<file path="src/rtl/mem_sweep_reader.sv">
// Read sequencer: expands (base, count) into a wrapping stream of read addresses and
// forwards the returned words through a 2-entry buffer, tagging the final word.
module mem_sweep_reader #(
    parameter int WIDTH = 8,
    parameter int DEPTH = 3
) (
    input  logic             clk,
    input  logic             reset,
    input  logic             cmd_valid,
    output logic             cmd_ready,
    input  logic [WIDTH-1:0] cmd_base,
    input  logic [WIDTH-1:0] cmd_count,
    output logic             rd_addr_valid,
    input  logic             rd_addr_ready,
    output logic [WIDTH-1:0] rd_addr,
    input  logic             rd_data_valid,
    output logic             rd_data_ready,
    input  logic [WIDTH-1:0] rd_data,
    output logic             out_valid,
    input  logic             out_ready,
    output logic [WIDTH-1:0] out_data,
    output logic             out_last,
    output logic             busy,
    output logic             err
);
    typedef enum logic [1:0] {IDLE, ISSUE, DRAIN} state_t;

    localparam logic [WIDTH-1:0] DEPTH_W   = WIDTH'(DEPTH);
    localparam logic [WIDTH-1:0] LAST_ADDR = WIDTH'(DEPTH - 1);

    state_t           state, state_nxt;
    logic [WIDTH-1:0] addr, remaining;
    logic [1:0]       outstanding, buffered, out_nxt, buf_nxt;
    logic [WIDTH-1:0] fifo_data [2];
    logic [1:0]       fifo_last;
    logic             wr_ptr, rd_ptr, err_q;
    logic             cmd_hs, cmd_ok, addr_hs, rsp_hs, push, drop, pop, last_word;

    assign cmd_ready     = (state == IDLE) && !reset;
    assign rd_addr_valid = (state == ISSUE) && (({1'b0, outstanding} + {1'b0, buffered}) < 3'd2);
    assign rd_addr       = addr;
    assign rd_data_ready = !reset;
    assign out_valid     = (buffered != 2'd0);
    assign out_data      = fifo_data[rd_ptr];
    assign out_last      = out_valid && fifo_last[rd_ptr];
    assign busy          = (state != IDLE);
    assign err           = err_q;

    assign cmd_hs  = cmd_valid && cmd_ready;
    assign cmd_ok  = cmd_hs && (cmd_base < DEPTH_W) && (cmd_count != '0);
    assign addr_hs = rd_addr_valid && rd_addr_ready;
    assign rsp_hs  = rd_data_valid && rd_data_ready;
    assign push    = rsp_hs && (outstanding != 2'd0);
    assign drop    = rsp_hs && (outstanding == 2'd0);
    assign pop     = out_valid && out_ready;
    assign out_nxt = outstanding + {1'b0, addr_hs} - {1'b0, push};
    assign buf_nxt = buffered + {1'b0, push} - {1'b0, pop};
    // Responses return in order and nothing is issued in DRAIN, so the one
    // arriving with a single request outstanding there is the final word.
    assign last_word = (state == DRAIN) && (outstanding == 2'd1);

    always_ff @(posedge clk or posedge reset) begin
        if (reset) state <= IDLE;
        else       state <= state_nxt;
    end

    always_comb begin
        state_nxt = state;
        case (state)
            IDLE:    if (cmd_ok) state_nxt = ISSUE;
            ISSUE:   if (addr_hs && remaining == WIDTH'(1)) state_nxt = DRAIN;
            DRAIN:   if (out_nxt == 2'd0 && buf_nxt == 2'd0) state_nxt = IDLE;
            default: state_nxt = IDLE;
        endcase
    end

    always_ff @(posedge clk or posedge reset) begin
        if (reset) begin
            addr         <= '0;
            remaining    <= '0;
            outstanding  <= 2'd0;
            buffered     <= 2'd0;
            fifo_data[0] <= '0;
            fifo_data[1] <= '0;
            fifo_last    <= 2'b00;
            wr_ptr       <= 1'b0;
            rd_ptr       <= 1'b0;
            err_q        <= 1'b0;
        end else begin
            outstanding <= out_nxt;
            buffered    <= buf_nxt;
            if (cmd_hs && cmd_base >= DEPTH_W) err_q <= 1'b1;
            if (drop) err_q <= 1'b1;
            if (cmd_ok) begin
                addr      <= cmd_base;
                remaining <= cmd_count;
            end else if (addr_hs) begin
                addr      <= (addr == LAST_ADDR) ? '0 : addr + WIDTH'(1);
                remaining <= remaining - WIDTH'(1);
            end
            if (push) begin
                fifo_data[wr_ptr] <= rd_data;
                fifo_last[wr_ptr] <= last_word;
                wr_ptr            <= ~wr_ptr;
            end
            if (pop) rd_ptr <= ~rd_ptr;
        end
    end
endmodule

</file>
<file path="config.mk">
export PLATFORM = ihp-sg13g2
export DESIGN_NAME = mem_sweep_reader
export DESIGN_NICKNAME = d
export VERILOG_FILES = /design/src/rtl/mem_sweep_reader.sv
export SDC_FILE = /design/constraint.sdc
export NUM_CORES = 1
export LEC_CHECK = 0
export BUFFER_PORTS_ARGS = -buffer_cell sg13g2_buf_2
export CORE_MARGIN = 24
export CORE_UTILIZATION = 35
export CTS_BUF_LIST = sg13g2_buf_16
export CTS_CLUSTER_SIZE = 6
export DETAILED_ROUTE_END_ITERATION = 7
export GPL_TIMING_DRIVEN = 1
export PLACE_DENSITY = 0.57
export SLEW_MARGIN = 20
export SYNTH_ARGS = -nofsm -noshare
export SYNTH_HDL_FRONTEND = slang
export SYNTH_SLANG_ARGS = --single-unit
</file>
<file path="constraint.sdc">
create_clock -name clk -period 1.49 [get_ports clk]
set_input_delay 0.149 -clock clk [delete_from_list [all_inputs] [get_ports clk]]
set_output_delay 0.149 -clock clk [all_outputs]
set_load 0.03 [all_outputs]
</file>
==> flow_summary.toml, run 1 <==
[synth]
synth_area_leader_cell = "sg13g2_dfrbpq_1"
synth_area_sq_um = 4020
synth-warning-count = 1
synth_nets = 242
ys_ff_latch = 43
syn_inst = 212
yosys_cell_types = 26
synthDominantCellAreaShare_pct = 52.4
synthesis.area_per_instance_sq_um = 19.0
synth_flop_cell = "sg13g2_dfrbpq_1"
seq_area_frac_synth_pct = 52.4
cell_with_the_most_instances_after_synthesis = "sg13g2_dfrbpq_1"
synth.area.top_cells = "sg13g2_dfrbpq_1 (52%), sg13g2_mux2_1 (14%), sg13g2_nor2_1 (2.5%), sg13g2_xor2_1 (2.5%), sg13g2_nand2_1 (2.3%)"
ranking_of_synthesized_cells_by_instance_count = "sg13g2_dfrbpq_1 (43), sg13g2_mux2_1 (30), sg13g2_nor2_1 (14)"

[cts]
clkSinkCount = 43
cts_tree = "done"
worstSkewPairLatency_ns = 0.16
clock_tree.buffer_depth = 2
clockRootBuffer = "sg13g2_buf_16"
cts_htree_levels = 3
tritoncts.num_buffers = 9
postCtsSetupRepairBufs = 0
cts-resized-gates = 0
postCtsHoldBufs = 0
clk_pin_slew_ns = 0.02

[timing]
pins_over_their_fanout_limit = 0
timing.clock.skew_ns = 0.00431
finalSetupViolCount = 0
setup_repair_after_global_routing_missed_its_margin = "no"
postLayoutSetupSlackWorst_ns = 0.281
finalCritPeriodShare_pct = 81.2
timing.setup.tns_ns = 0
finalMaxSlewViolations = 0
worstMarginPinSlew_ns = 0.249
timing.final.hold_violations = 0
timing.fmax_mhz = 827
maxSlewHeadroom_pct = 90.1
min_period_ns = 1.21

[power]
worst_ir_drop_vdd_mv = 5.27
powerDensity_nw_per_um2 = 1000
p_leak_nw = 399

[setup_path]
timing.critical_path.to_type = "register"
critical_path_peak_fanout = 8
worst_ep_arrival_time_ns = 1.25
criticalPathCategory = "register to register"
cp-start-kind = "register"
cp.required_ns = 1.53

[floorplanning]
starting_density_of_the_core_pct = 36.8
die-area_sq_um = 24100
cell_rows = 27
design.portCount = 53
dieWidth_microns = 155
floorplan.die.height_microns = 155
core_region_area_sq_um = 10900
tapCellCount = 0

[worst_hold_path]
min_path_type = "input port to register"

[cells_and_area]
instances_no_fill = 290
utilization_after_layout_pct = 45.6
nets = 317
layout-area-overhead-vs-synth_pct = 23.9
final_area_sq_um = 4980
insertedDiodeCount = 0
layout-drive-gt1-share_pct = 22.8
layout.filler_cells = 669

[routing]
drt_wl_total_microns = 7810
route.vias.total = 1741
firstDrtPassIters = 4
drt_iter0_drcs = 178
drc_errors = 0
route.antenna.remaining_nets = 0
route.detailed.vias_per_inst = 6.00
routedWlPerCell_microns = 26.9

[global_route]
antenna_violations_before_repair = 0
globalRouteOverflowTotal = 0
grt_pass1_wl_microns = 12700
gr-usage-all-layers_pct = 4.78
grt_pass1_vias = 1912
grt_max_degree = 9

[placement]
dpl_cell_area_sq_um = 4550
weighted_congestion_at_the_end_of_routability_driven_global_placement = 0.535
hpwl_microns = 6230
place.detailed.instances = 276
dp_slack_ns = 0.177
port-buffer-count = 52

[status]
status = "finished, final reports clean"

[job]
max-cap-violations = 0
metal layers:
layer | track usage (%) | vias up | wire length [microns]
Metal2 | 11.3 | 790 | 4020
Metal1 | - | 940 | -
Metal4 | 0 | 0 | 55
Metal3 | 8.14 | 11 | 3730
Metal5 | 0 | - | 0
layout by cell type, fill, tap and decap left out:
cell type,synthesis,final
sg13g2_a22oi_1,5,5
sg13g2_and4_1,2,2
sg13g2_nand3_1,8,8
sg13g2_or4_1,4,4
sg13g2_or2_1,5,5
sg13g2_and2_1,5,5
sg13g2_nand2b_1,5,5
sg13g2_a21oi_1,9,9
sg13g2_nor4_1,7,7
sg13g2_xnor2_1,5,5
sg13g2_nand4_1,4,4
sg13g2_nor3_1,7,7
sg13g2_nor2_1,14,14
sg13g2_nor2b_1,6,6
sg13g2_buf_1,4,18
sg13g2_dfrbpq_1,43,43
sg13g2_o21ai_1,9,9
sg13g2_nand3b_1,3,3
sg13g2_nor4_2,2,2
sg13g2_buf_16,0,9
sg13g2_xor2_1,7,7
sg13g2_and3_1,1,1
sg13g2_mux2_1,30,30
sg13g2_nand2_1,13,13
sg13g2_inv_1,9,14
sg13g2_buf_2,3,55
worst max-delay path: stages, from the launching register on:
cell	delay (ns)
sg13g2_dfrbpq_1	0.19
sg13g2_nand3b_1	0.15
sg13g2_nor4_2	0.22
sg13g2_buf_2	0.19
sg13g2_nand4_1	0.15
sg13g2_xor2_1	0.13
sg13g2_nor2_1	0.06
area by class of cell:
| cell class | instances | area [sq um] | share of cell area, % |
|---|---|---|---|
| clock buffer | 9 | 408 | 8.20 |
| inverter | 9 | 49.0 | 0.984 |
| multi-input combinational | 151 | 1760 | 35.3 |
| clock inverter | 5 | 27.2 | 0.546 |
| sequential | 43 | 2110 | 42.3 |
| timing repair buffer | 73 | 630 | 12.6 |
report_power, final:
group | switching [mW] | internal [mW]
logic | 0.711 | 0.655
clock network | 0.365 | 0.886
registers | 0.211 | 2.17
path summary, 6_finish.rpt:
check	from	end	slack, ns	cells after the start
worst min-delay path	cmd_count[0]	remaining[0]$_DFFE_PP0P_	0.16	3
worst min register to register	wr_ptr$_DFFE_PP0P_	wr_ptr$_DFFE_PP0P_	0.29	1
worst max register to register	state[1]$_DFFE_PP0P_	rd_addr[6]$_DFFE_PP0P_	0.28	6
max in group asynchronous	reset	fifo_data[9]$_DFFE_PP0P_	0.71	4
min in group asynchronous	reset	remaining[7]$_DFFE_PP0P_	0.46	3
worst max-delay path	state[1]$_DFFE_PP0P_	rd_addr[6]$_DFFE_PP0P_	0.28	6
registers in the layout (all words and copies together), names as in the netlist:
register	flops
buffered	2
err	1
fifo_data	16
fifo_last	2
outstanding	2
rd_addr	8
rd_ptr	1
remaining	8
state	2
wr_ptr	1
cell families (layout without fill, tap and decap cells):
family | Yosys count | in the layout | share of synthesized area (%)
flops | 43 | 43 | 52.4
compound gates | 23 | 23 | 5.41
xor+xnor | 12 | 12 | 4.33
buf+inv | 18 | 96 | 3.79
mux | 30 | 30 | 13.5
simple gates | 86 | 86 | 20.5
through the flow:
stage	hold slack [ns]	power (mW)
3_5_place_dp	0.284	3.78
6_report	0.164	5.00
4_1_cts	0.145	5.06
2_1_floorplan	0.245	3.36
3_3_place_gp	0.284	3.78
5_1_grt	0.145	5.28
No activity file was read; power rests on OpenSTA's default activity.
==> run 2, diff against run 1 <==
- PLACE_DENSITY: 0.57 -> 0.59
- clock period: 1.49 -> 1.09 ns (I/O delays scaled with it)
==> run 2 against run 1 <==
Against the previous run:
- critical path depth did not move
- clock skew fell by 0.0020 ns
- highest routed layer unchanged
- sequential power rose by 36%
- the run now ends with setup timing unresolved
- clock power rose by 36%
==> flow_summary.toml, run 2 (same netlist as run 1, synthesis figures left out) <==
[timing]
postLayoutSetupSlackWorst_ns = -0.0252
setup_repair_after_global_routing_missed_its_margin = "yes"
timing.fmax_mhz = 897
finalMaxSlewViolations = 0
finalCritPeriodShare_pct = 102
timing.setup.tns_ns = -0.0625
min_period_ns = 1.12
finalSetupViolCount = 6
timing.final.hold_violations = 0
worstMarginPinSlew_ns = 0.246
pins_over_their_fanout_limit = 0
maxSlewHeadroom_pct = 90.2
timing.clock.skew_ns = 0.00232

[floorplanning]
starting_density_of_the_core_pct = 36.8
core_region_area_sq_um = 10900
tapCellCount = 0
cell_rows = 27
floorplan.die.height_microns = 155
die-area_sq_um = 24100
dieWidth_microns = 155
design.portCount = 53

[global_route]
antenna_violations_before_repair = 0
grt_pass1_wl_microns = 12600
grt_max_degree = 9
globalRouteOverflowTotal = 0
grt_pass1_vias = 1961
gr-usage-all-layers_pct = 4.73

[setup_path]
reg2reg_from = "state[1]$_DFFE_PP0P_"
cp_slowest_stage_delay_ns = 0.21
critical_path_s_top_delay_family = "simple AND/OR/NAND/NOR gates"
reg2regPathDepth = 6
cp-start-kind = "register"
timing.critical_path.to_type = "register"
worst_r2r_endpoint = "remaining[6]$_DFFE_PP0P_"
critPathSlowestCell = "sg13g2_or4_1"
cp.buffers_inverters = 1
reg2reg_setup_slack_ns = -0.03
criticalPathCategory = "register to register"
cp.required_ns = 1.13
critical_path.cell_chain = "nand3b_1 -> or4_1 -> buf_4 -> or4_1 -> or2_1 -> nand3_1"
worst_ep_arrival_time_ns = 1.16
critical_path_peak_fanout = 3
most_used_cell_along_the_critical_path = "sg13g2_or4_1"

[cts]
clockRootBuffer = "sg13g2_buf_16"
tritoncts.num_buffers = 9
cts_tree = "done"
clkSinkCount = 43
clock_tree.buffer_depth = 2
clk_pin_slew_ns = 0.02
worstSkewPairLatency_ns = 0.16
cts_htree_levels = 3

[routing]
drt_wl_total_microns = 7990
routedWlPerCell_microns = 25.4
drc_errors = 0
firstDrtPassIters = 4
drt_iter0_drcs = 90
metal2Wirelength_microns = 4190
route.detailed.vias_per_inst = 5.68
routed-wl-metal4_microns = 33
metal3WireLength_microns = 3770
route.antenna.remaining_nets = 0
route.vias.total = 1789

[power]
p_leak_nw = 386
powerDensity_nw_per_um2 = 1330
worst_ir_drop_vdd_mv = 18.6

[cells_and_area]
insertedDiodeCount = 0
nets = 342
layout-drive-gt1-share_pct = 28.9
layout.filler_cells = 645
max_flop_register = "fifo_data"
commonest_non_fill_non_tap_cell_in_the_layout = "sg13g2_buf_2"
largest_register_ffs = 16
layout-area-overhead-vs-synth_pct = 32.2
layout_common_cells = "sg13g2_buf_2 (60), sg13g2_dfrbpq_1 (41), sg13g2_buf_1 (31)"
utilization_after_layout_pct = 48.6

[status]
status = "finished with violations"
violations = "setup timing"

[worst_hold_path]
min_path_type = "input port to register"
hold_depth = 3
worst_hold_path.endpoint = "remaining[0]$_DFFE_PP0P_"
hold_start = "cmd_count[0]"

[placement]
port-buffer-count = 52
hpwl_microns = 6440
weighted_congestion_at_the_end_of_routability_driven_global_placement = 0.516

[job]
max-cap-violations = 0
==> run 2: cell types whose count changed in the layout (fill, tap and decap cells not counted), sizes merged <==
cell | previous run | this run
buf | 82 | 107
==> run 2: area by class of cell <==
cell class                      count  area (sq um)  share of cell area, %
Multi-Input combinational cell    151          1810                   34.1
Inverter                            9          50.8                  0.956
Timing Repair Buffer               98           907                   17.1
Clock inverter                      5          27.2                  0.512
Clock buffer                        9           408                   7.68
Sequential cell                    43          2110                   39.7
==> run 2: power by group <==
part,switching [mW],internal [mW]
sequential,0.262,2.97
combinational,1.07,1.06
clock,0.492,1.21
total,1.82,5.25
==> run 2: how the worst max path moves through the flow <==
stage / start / end / slack (ns) / cells past startpoint
4_1_cts: state[1]$_DFFE_PP0P_ / state[1]$_DFFE_PP0P_ / -0.04 / 6
5_1_grt: state[1]$_DFFE_PP0P_ / state[1]$_DFFE_PP0P_ / -0.09 / 7
3_5_place_dp: cmd_base[3] / remaining[1]$_DFFE_PP0P_ / -0.07 / 7
2_1_floorplan: state[1]$_DFFE_PP0P_ / remaining[7]$_DFFE_PP0P_ / -0.003 / 6
6_report: state[1]$_DFFE_PP0P_ / remaining[6]$_DFFE_PP0P_ / -0.03 / 6
3_3_place_gp: state[1]$_DFFE_PP0P_ / state[1]$_DFFE_PP0P_ / -0.02 / 6
==> run 2: metal layers <==
| metal | up-vias | GRT usage, % | part of all wire (%) |
|---|---|---|---|
| Metal5 | - | 0 | 0 |
| Metal3 | 10 | 8.08 | 47 |
| Metal4 | 0 | 0 | 0.41 |
| Metal2 | 790 | 11.2 | 52 |
| Metal1 | 989 | - | - |
==> run 2: repair_timing <==
action	in CTS	in global routing
setup buffers	2	4
pin swaps	2	2
hold buffers	0	0
endpoints found under the setup margin	26	24
resized for setup	5	12
==> run 2: tightest hold or removal path: cells and delay by family <==
family	cells	cell delay (ns)
buffers and inverters	1	0.06
and+or+nand+nor	1	0.04
AOI/OAI and AO/OA	1	0.04
==> run 2: per-stage QoR <==
step,setup slack [ns],cell area [sq um],hold WS (ns),power [mW],instances
2_1_floorplan,-0.00334,4030,0.205,4.60,212
3_3_place_gp,-0.0250,4740,0.279,5.29,295
3_5_place_dp,-0.0656,4740,0.288,5.31,295
4_1_cts,-0.0369,5210,0.114,7.06,311
5_1_grt,-0.0886,5310,0.130,7.44,315
6_report,-0.0252,5310,0.129,7.07,315
==> run 3, diff against run 2 <==
- ABC_AREA: unset -> 1
==> run 3 against run 2 <==
Against the previous run:
- fmax is 6.9% higher
- the flow now finishes without violations
- power is 2.2% lower
- highest routed layer unchanged
- worst setup slack better by 0.072 ns
==> flow_summary.toml, run 3 <==
[setup_path]
cp_slowest_stage_delay_ns = 0.20
worst_ep_arrival_time_ns = 1.08
cp-start-kind = "register"
critPathSlowestCell = "sg13g2_dfrbpq_2"
critical_path_s_top_delay_family = "simple AND/OR/NAND/NOR gates"
cp.buffers_inverters = 2
critical_path_peak_fanout = 5
criticalPathCategory = "register to register"
cp.required_ns = 1.13
timing.critical_path.to_type = "register"
critical_path.cell_chain = "inv_4 -> nor2_2 -> nor2b_2 -> nand2_2 -> buf_1 -> nor4_2 -> o21ai_1 -> a21oi_1"

[routing]
metal2Wirelength_microns = 4390
route.detailed.vias_per_inst = 5.38
metal3WireLength_microns = 4020
route.vias.total = 2000
drt_wl_total_microns = 8540
routed-wl-metal4_microns = 127
route.antenna.remaining_nets = 0
drt_iter0_drcs = 72
firstDrtPassIters = 4
drc_errors = 0
routedWlPerCell_microns = 23.0

[floorplanning]
design.portCount = 53
starting_density_of_the_core_pct = 37.2
die-area_sq_um = 24400
tapCellCount = 0
core_region_area_sq_um = 11000
floorplan.die.height_microns = 156
dieWidth_microns = 156
cell_rows = 27

[cts]
worstSkewPairLatency_ns = 0.16
clkSinkCount = 43
clock_tree.buffer_depth = 2
clk_pin_slew_ns = 0.02
clockRootBuffer = "sg13g2_buf_16"
cts_htree_levels = 3
cts_tree = "done"
tritoncts.num_buffers = 9

[cells_and_area]
layout_common_cells = "sg13g2_buf_2 (55), sg13g2_dfrbpq_1 (38), sg13g2_buf_1 (37)"
largest_register_ffs = 16
layout-drive-gt1-share_pct = 32.0
nets = 399
insertedDiodeCount = 0
max_flop_register = "fifo_data"
commonest_non_fill_non_tap_cell_in_the_layout = "sg13g2_buf_2"
instances_no_fill = 372
layout-area-overhead-vs-synth_pct = 35.9

[power]
powerDensity_nw_per_um2 = 1240
worst_ir_drop_vdd_mv = 14.3
p_leak_nw = 379

[timing]
finalCritPeriodShare_pct = 95.7
postLayoutSetupSlackWorst_ns = 0.0473
finalMaxSlewViolations = 0
maxSlewHeadroom_pct = 90.2
finalSetupViolCount = 0
timing.fmax_mhz = 959
pins_over_their_fanout_limit = 0
worstMarginPinSlew_ns = 0.246
min_period_ns = 1.04
timing.clock.skew_ns = 0.00442
setup_repair_after_global_routing_missed_its_margin = "yes"
timing.final.hold_violations = 0

[synth]
synthesis.area_per_instance_sq_um = 15.7
yosys_cell_types = 29
synth_flop_cell = "sg13g2_dfrbpq_1"
synthDominantCellAreaShare_pct = 51.3
synth_area_sq_um = 4100
synth-warning-count = 1
cell_with_the_most_instances_after_synthesis = "sg13g2_dfrbpq_1"
synth_area_leader_cell = "sg13g2_dfrbpq_1"
synth.area.top_cells = "sg13g2_dfrbpq_1 (51%), sg13g2_nand2_1 (7.1%), sg13g2_nor2_1 (5.1%), sg13g2_a21oi_1 (5.1%), sg13g2_inv_1 (4.2%)"
ranking_of_synthesized_cells_by_instance_count = "sg13g2_dfrbpq_1 (43), sg13g2_nand2_1 (40), sg13g2_inv_1 (32)"
syn_inst = 261
seq_area_frac_synth_pct = 51.3
ys_ff_latch = 43
synth_nets = 291

[placement]
weighted_congestion_at_the_end_of_routability_driven_global_placement = 0.537
place.detailed.instances = 343
hpwl_microns = 6800
dp_slack_ns = 0.00638
port-buffer-count = 52

[worst_hold_path]
min_path_type = "input port to register"

[job]
max-cap-violations = 0

[status]
status = "finished, final reports clean"

[global_route]
grt_max_degree = 9
grt_pass1_vias = 2138
grt_pass1_wl_microns = 13000
globalRouteOverflowTotal = 0
antenna_violations_before_repair = 0
gr-usage-all-layers_pct = 4.91
-- run 3: changes by cell type after synthesis, moves of 10 or more --
cell / delta
sg13g2_a21oi_1: +14
sg13g2_nand3_1: +10
sg13g2_nor2_1: +15
sg13g2_inv_1: +23
sg13g2_nand2_1: +27
sg13g2_mux2_1: -21
-- run 3: cells by family after synthesis --
logic type / share of synthesized area, %
mux: 3.98
flops: 51.3
compound gates: 7.91
simple gates: 26.6
xor+xnor: 3.18
buf+inv: 6.99
-- run 3: path summary, 6_finish.rpt --
| kind | startpoint | to | slack (ns) | cells past startpoint |
|---|---|---|---|---|
| setup / recovery | state[0]$_DFFE_PP0P_ | rd_addr[6]$_DFFE_PP0P_ | 0.05 | 8 |
| hold / removal | rd_data[7] | fifo_data[15]$_DFFE_PP0P_ | 0.12 | 3 |
| setup reg to reg | state[0]$_DFFE_PP0P_ | rd_addr[6]$_DFFE_PP0P_ | 0.05 | 8 |
| hold reg to reg | fifo_data[13]$_DFFE_PP0P_ | fifo_data[13]$_DFFE_PP0P_ | 0.30 | 2 |
| max in group asynchronous | reset | fifo_data[12]$_DFFE_PP0P_ | 0.26 | 5 |
| min in group asynchronous | reset | buffered[1]$_DFF_PP0_ | 0.33 | 3 |
-- run 3: final cells by class --
type	instances	area, sq um
inverters	36	229
fillers	654	5450
flip-flops and latches	43	2120
clock inverters	5	27.2
repair buffers	102	1030
multi-input cells	177	1770
clock buffers	9	408
-- run 3: repair_timing --
| action | 4_1_cts | 5_1_grt |
|---|---|---|
| pin swaps | 1 | 15 |
| setup endpoints to repair | 2 | 26 |
| gates resized for setup | 1 | 23 |
| hold buffers | 0 | 0 |
| setup buffers | 1 | 14 |
-- run 3: through the flow --
stage	hold slack, ns	power [mW]	util [%]	TNS (ns)	cell area, sq um
6_report	0.122	6.91	50.6	0	5580
5_1_grt	0.108	7.27	50.6	-0.148	5580
4_1_cts	0.117	6.86	48.1	0	5300
3_5_place_dp	0.292	5.09	43.9	0	4840
3_3_place_gp	0.286	5.06	43.9	0	4840
2_1_floorplan	0.208	4.42	-	-0.715	4130
-- run 3: report_power, final --
group	switching [mW]	internal [mW]	total, mW
combinational	1.09	0.911	2.00
sequential	0.250	2.94	3.19
clock	0.503	1.21	1.71
total	1.85	5.06	6.91
-- run 3: routing by layer --
layer / GRT usage, % / vias to the layer above / part of all wire, %
Metal1: - / 1103 / -
Metal2: 11.7 / 882 / 51
Metal3: 8.31 / 15 / 47
Metal4: 0 / 0 / 1.5
Metal5: 0 / - / 0
-- run 3: worst reg2reg max path, stage delays in order (launching register included) --
cell             delay (ns)
sg13g2_dfrbpq_2        0.20
sg13g2_inv_4           0.03
sg13g2_nor2_2          0.06
sg13g2_nor2b_2         0.12
sg13g2_nand2_2         0.11
sg13g2_buf_1           0.10
sg13g2_nor4_2          0.15
sg13g2_o21ai_1         0.09
sg13g2_a21oi_1         0.06
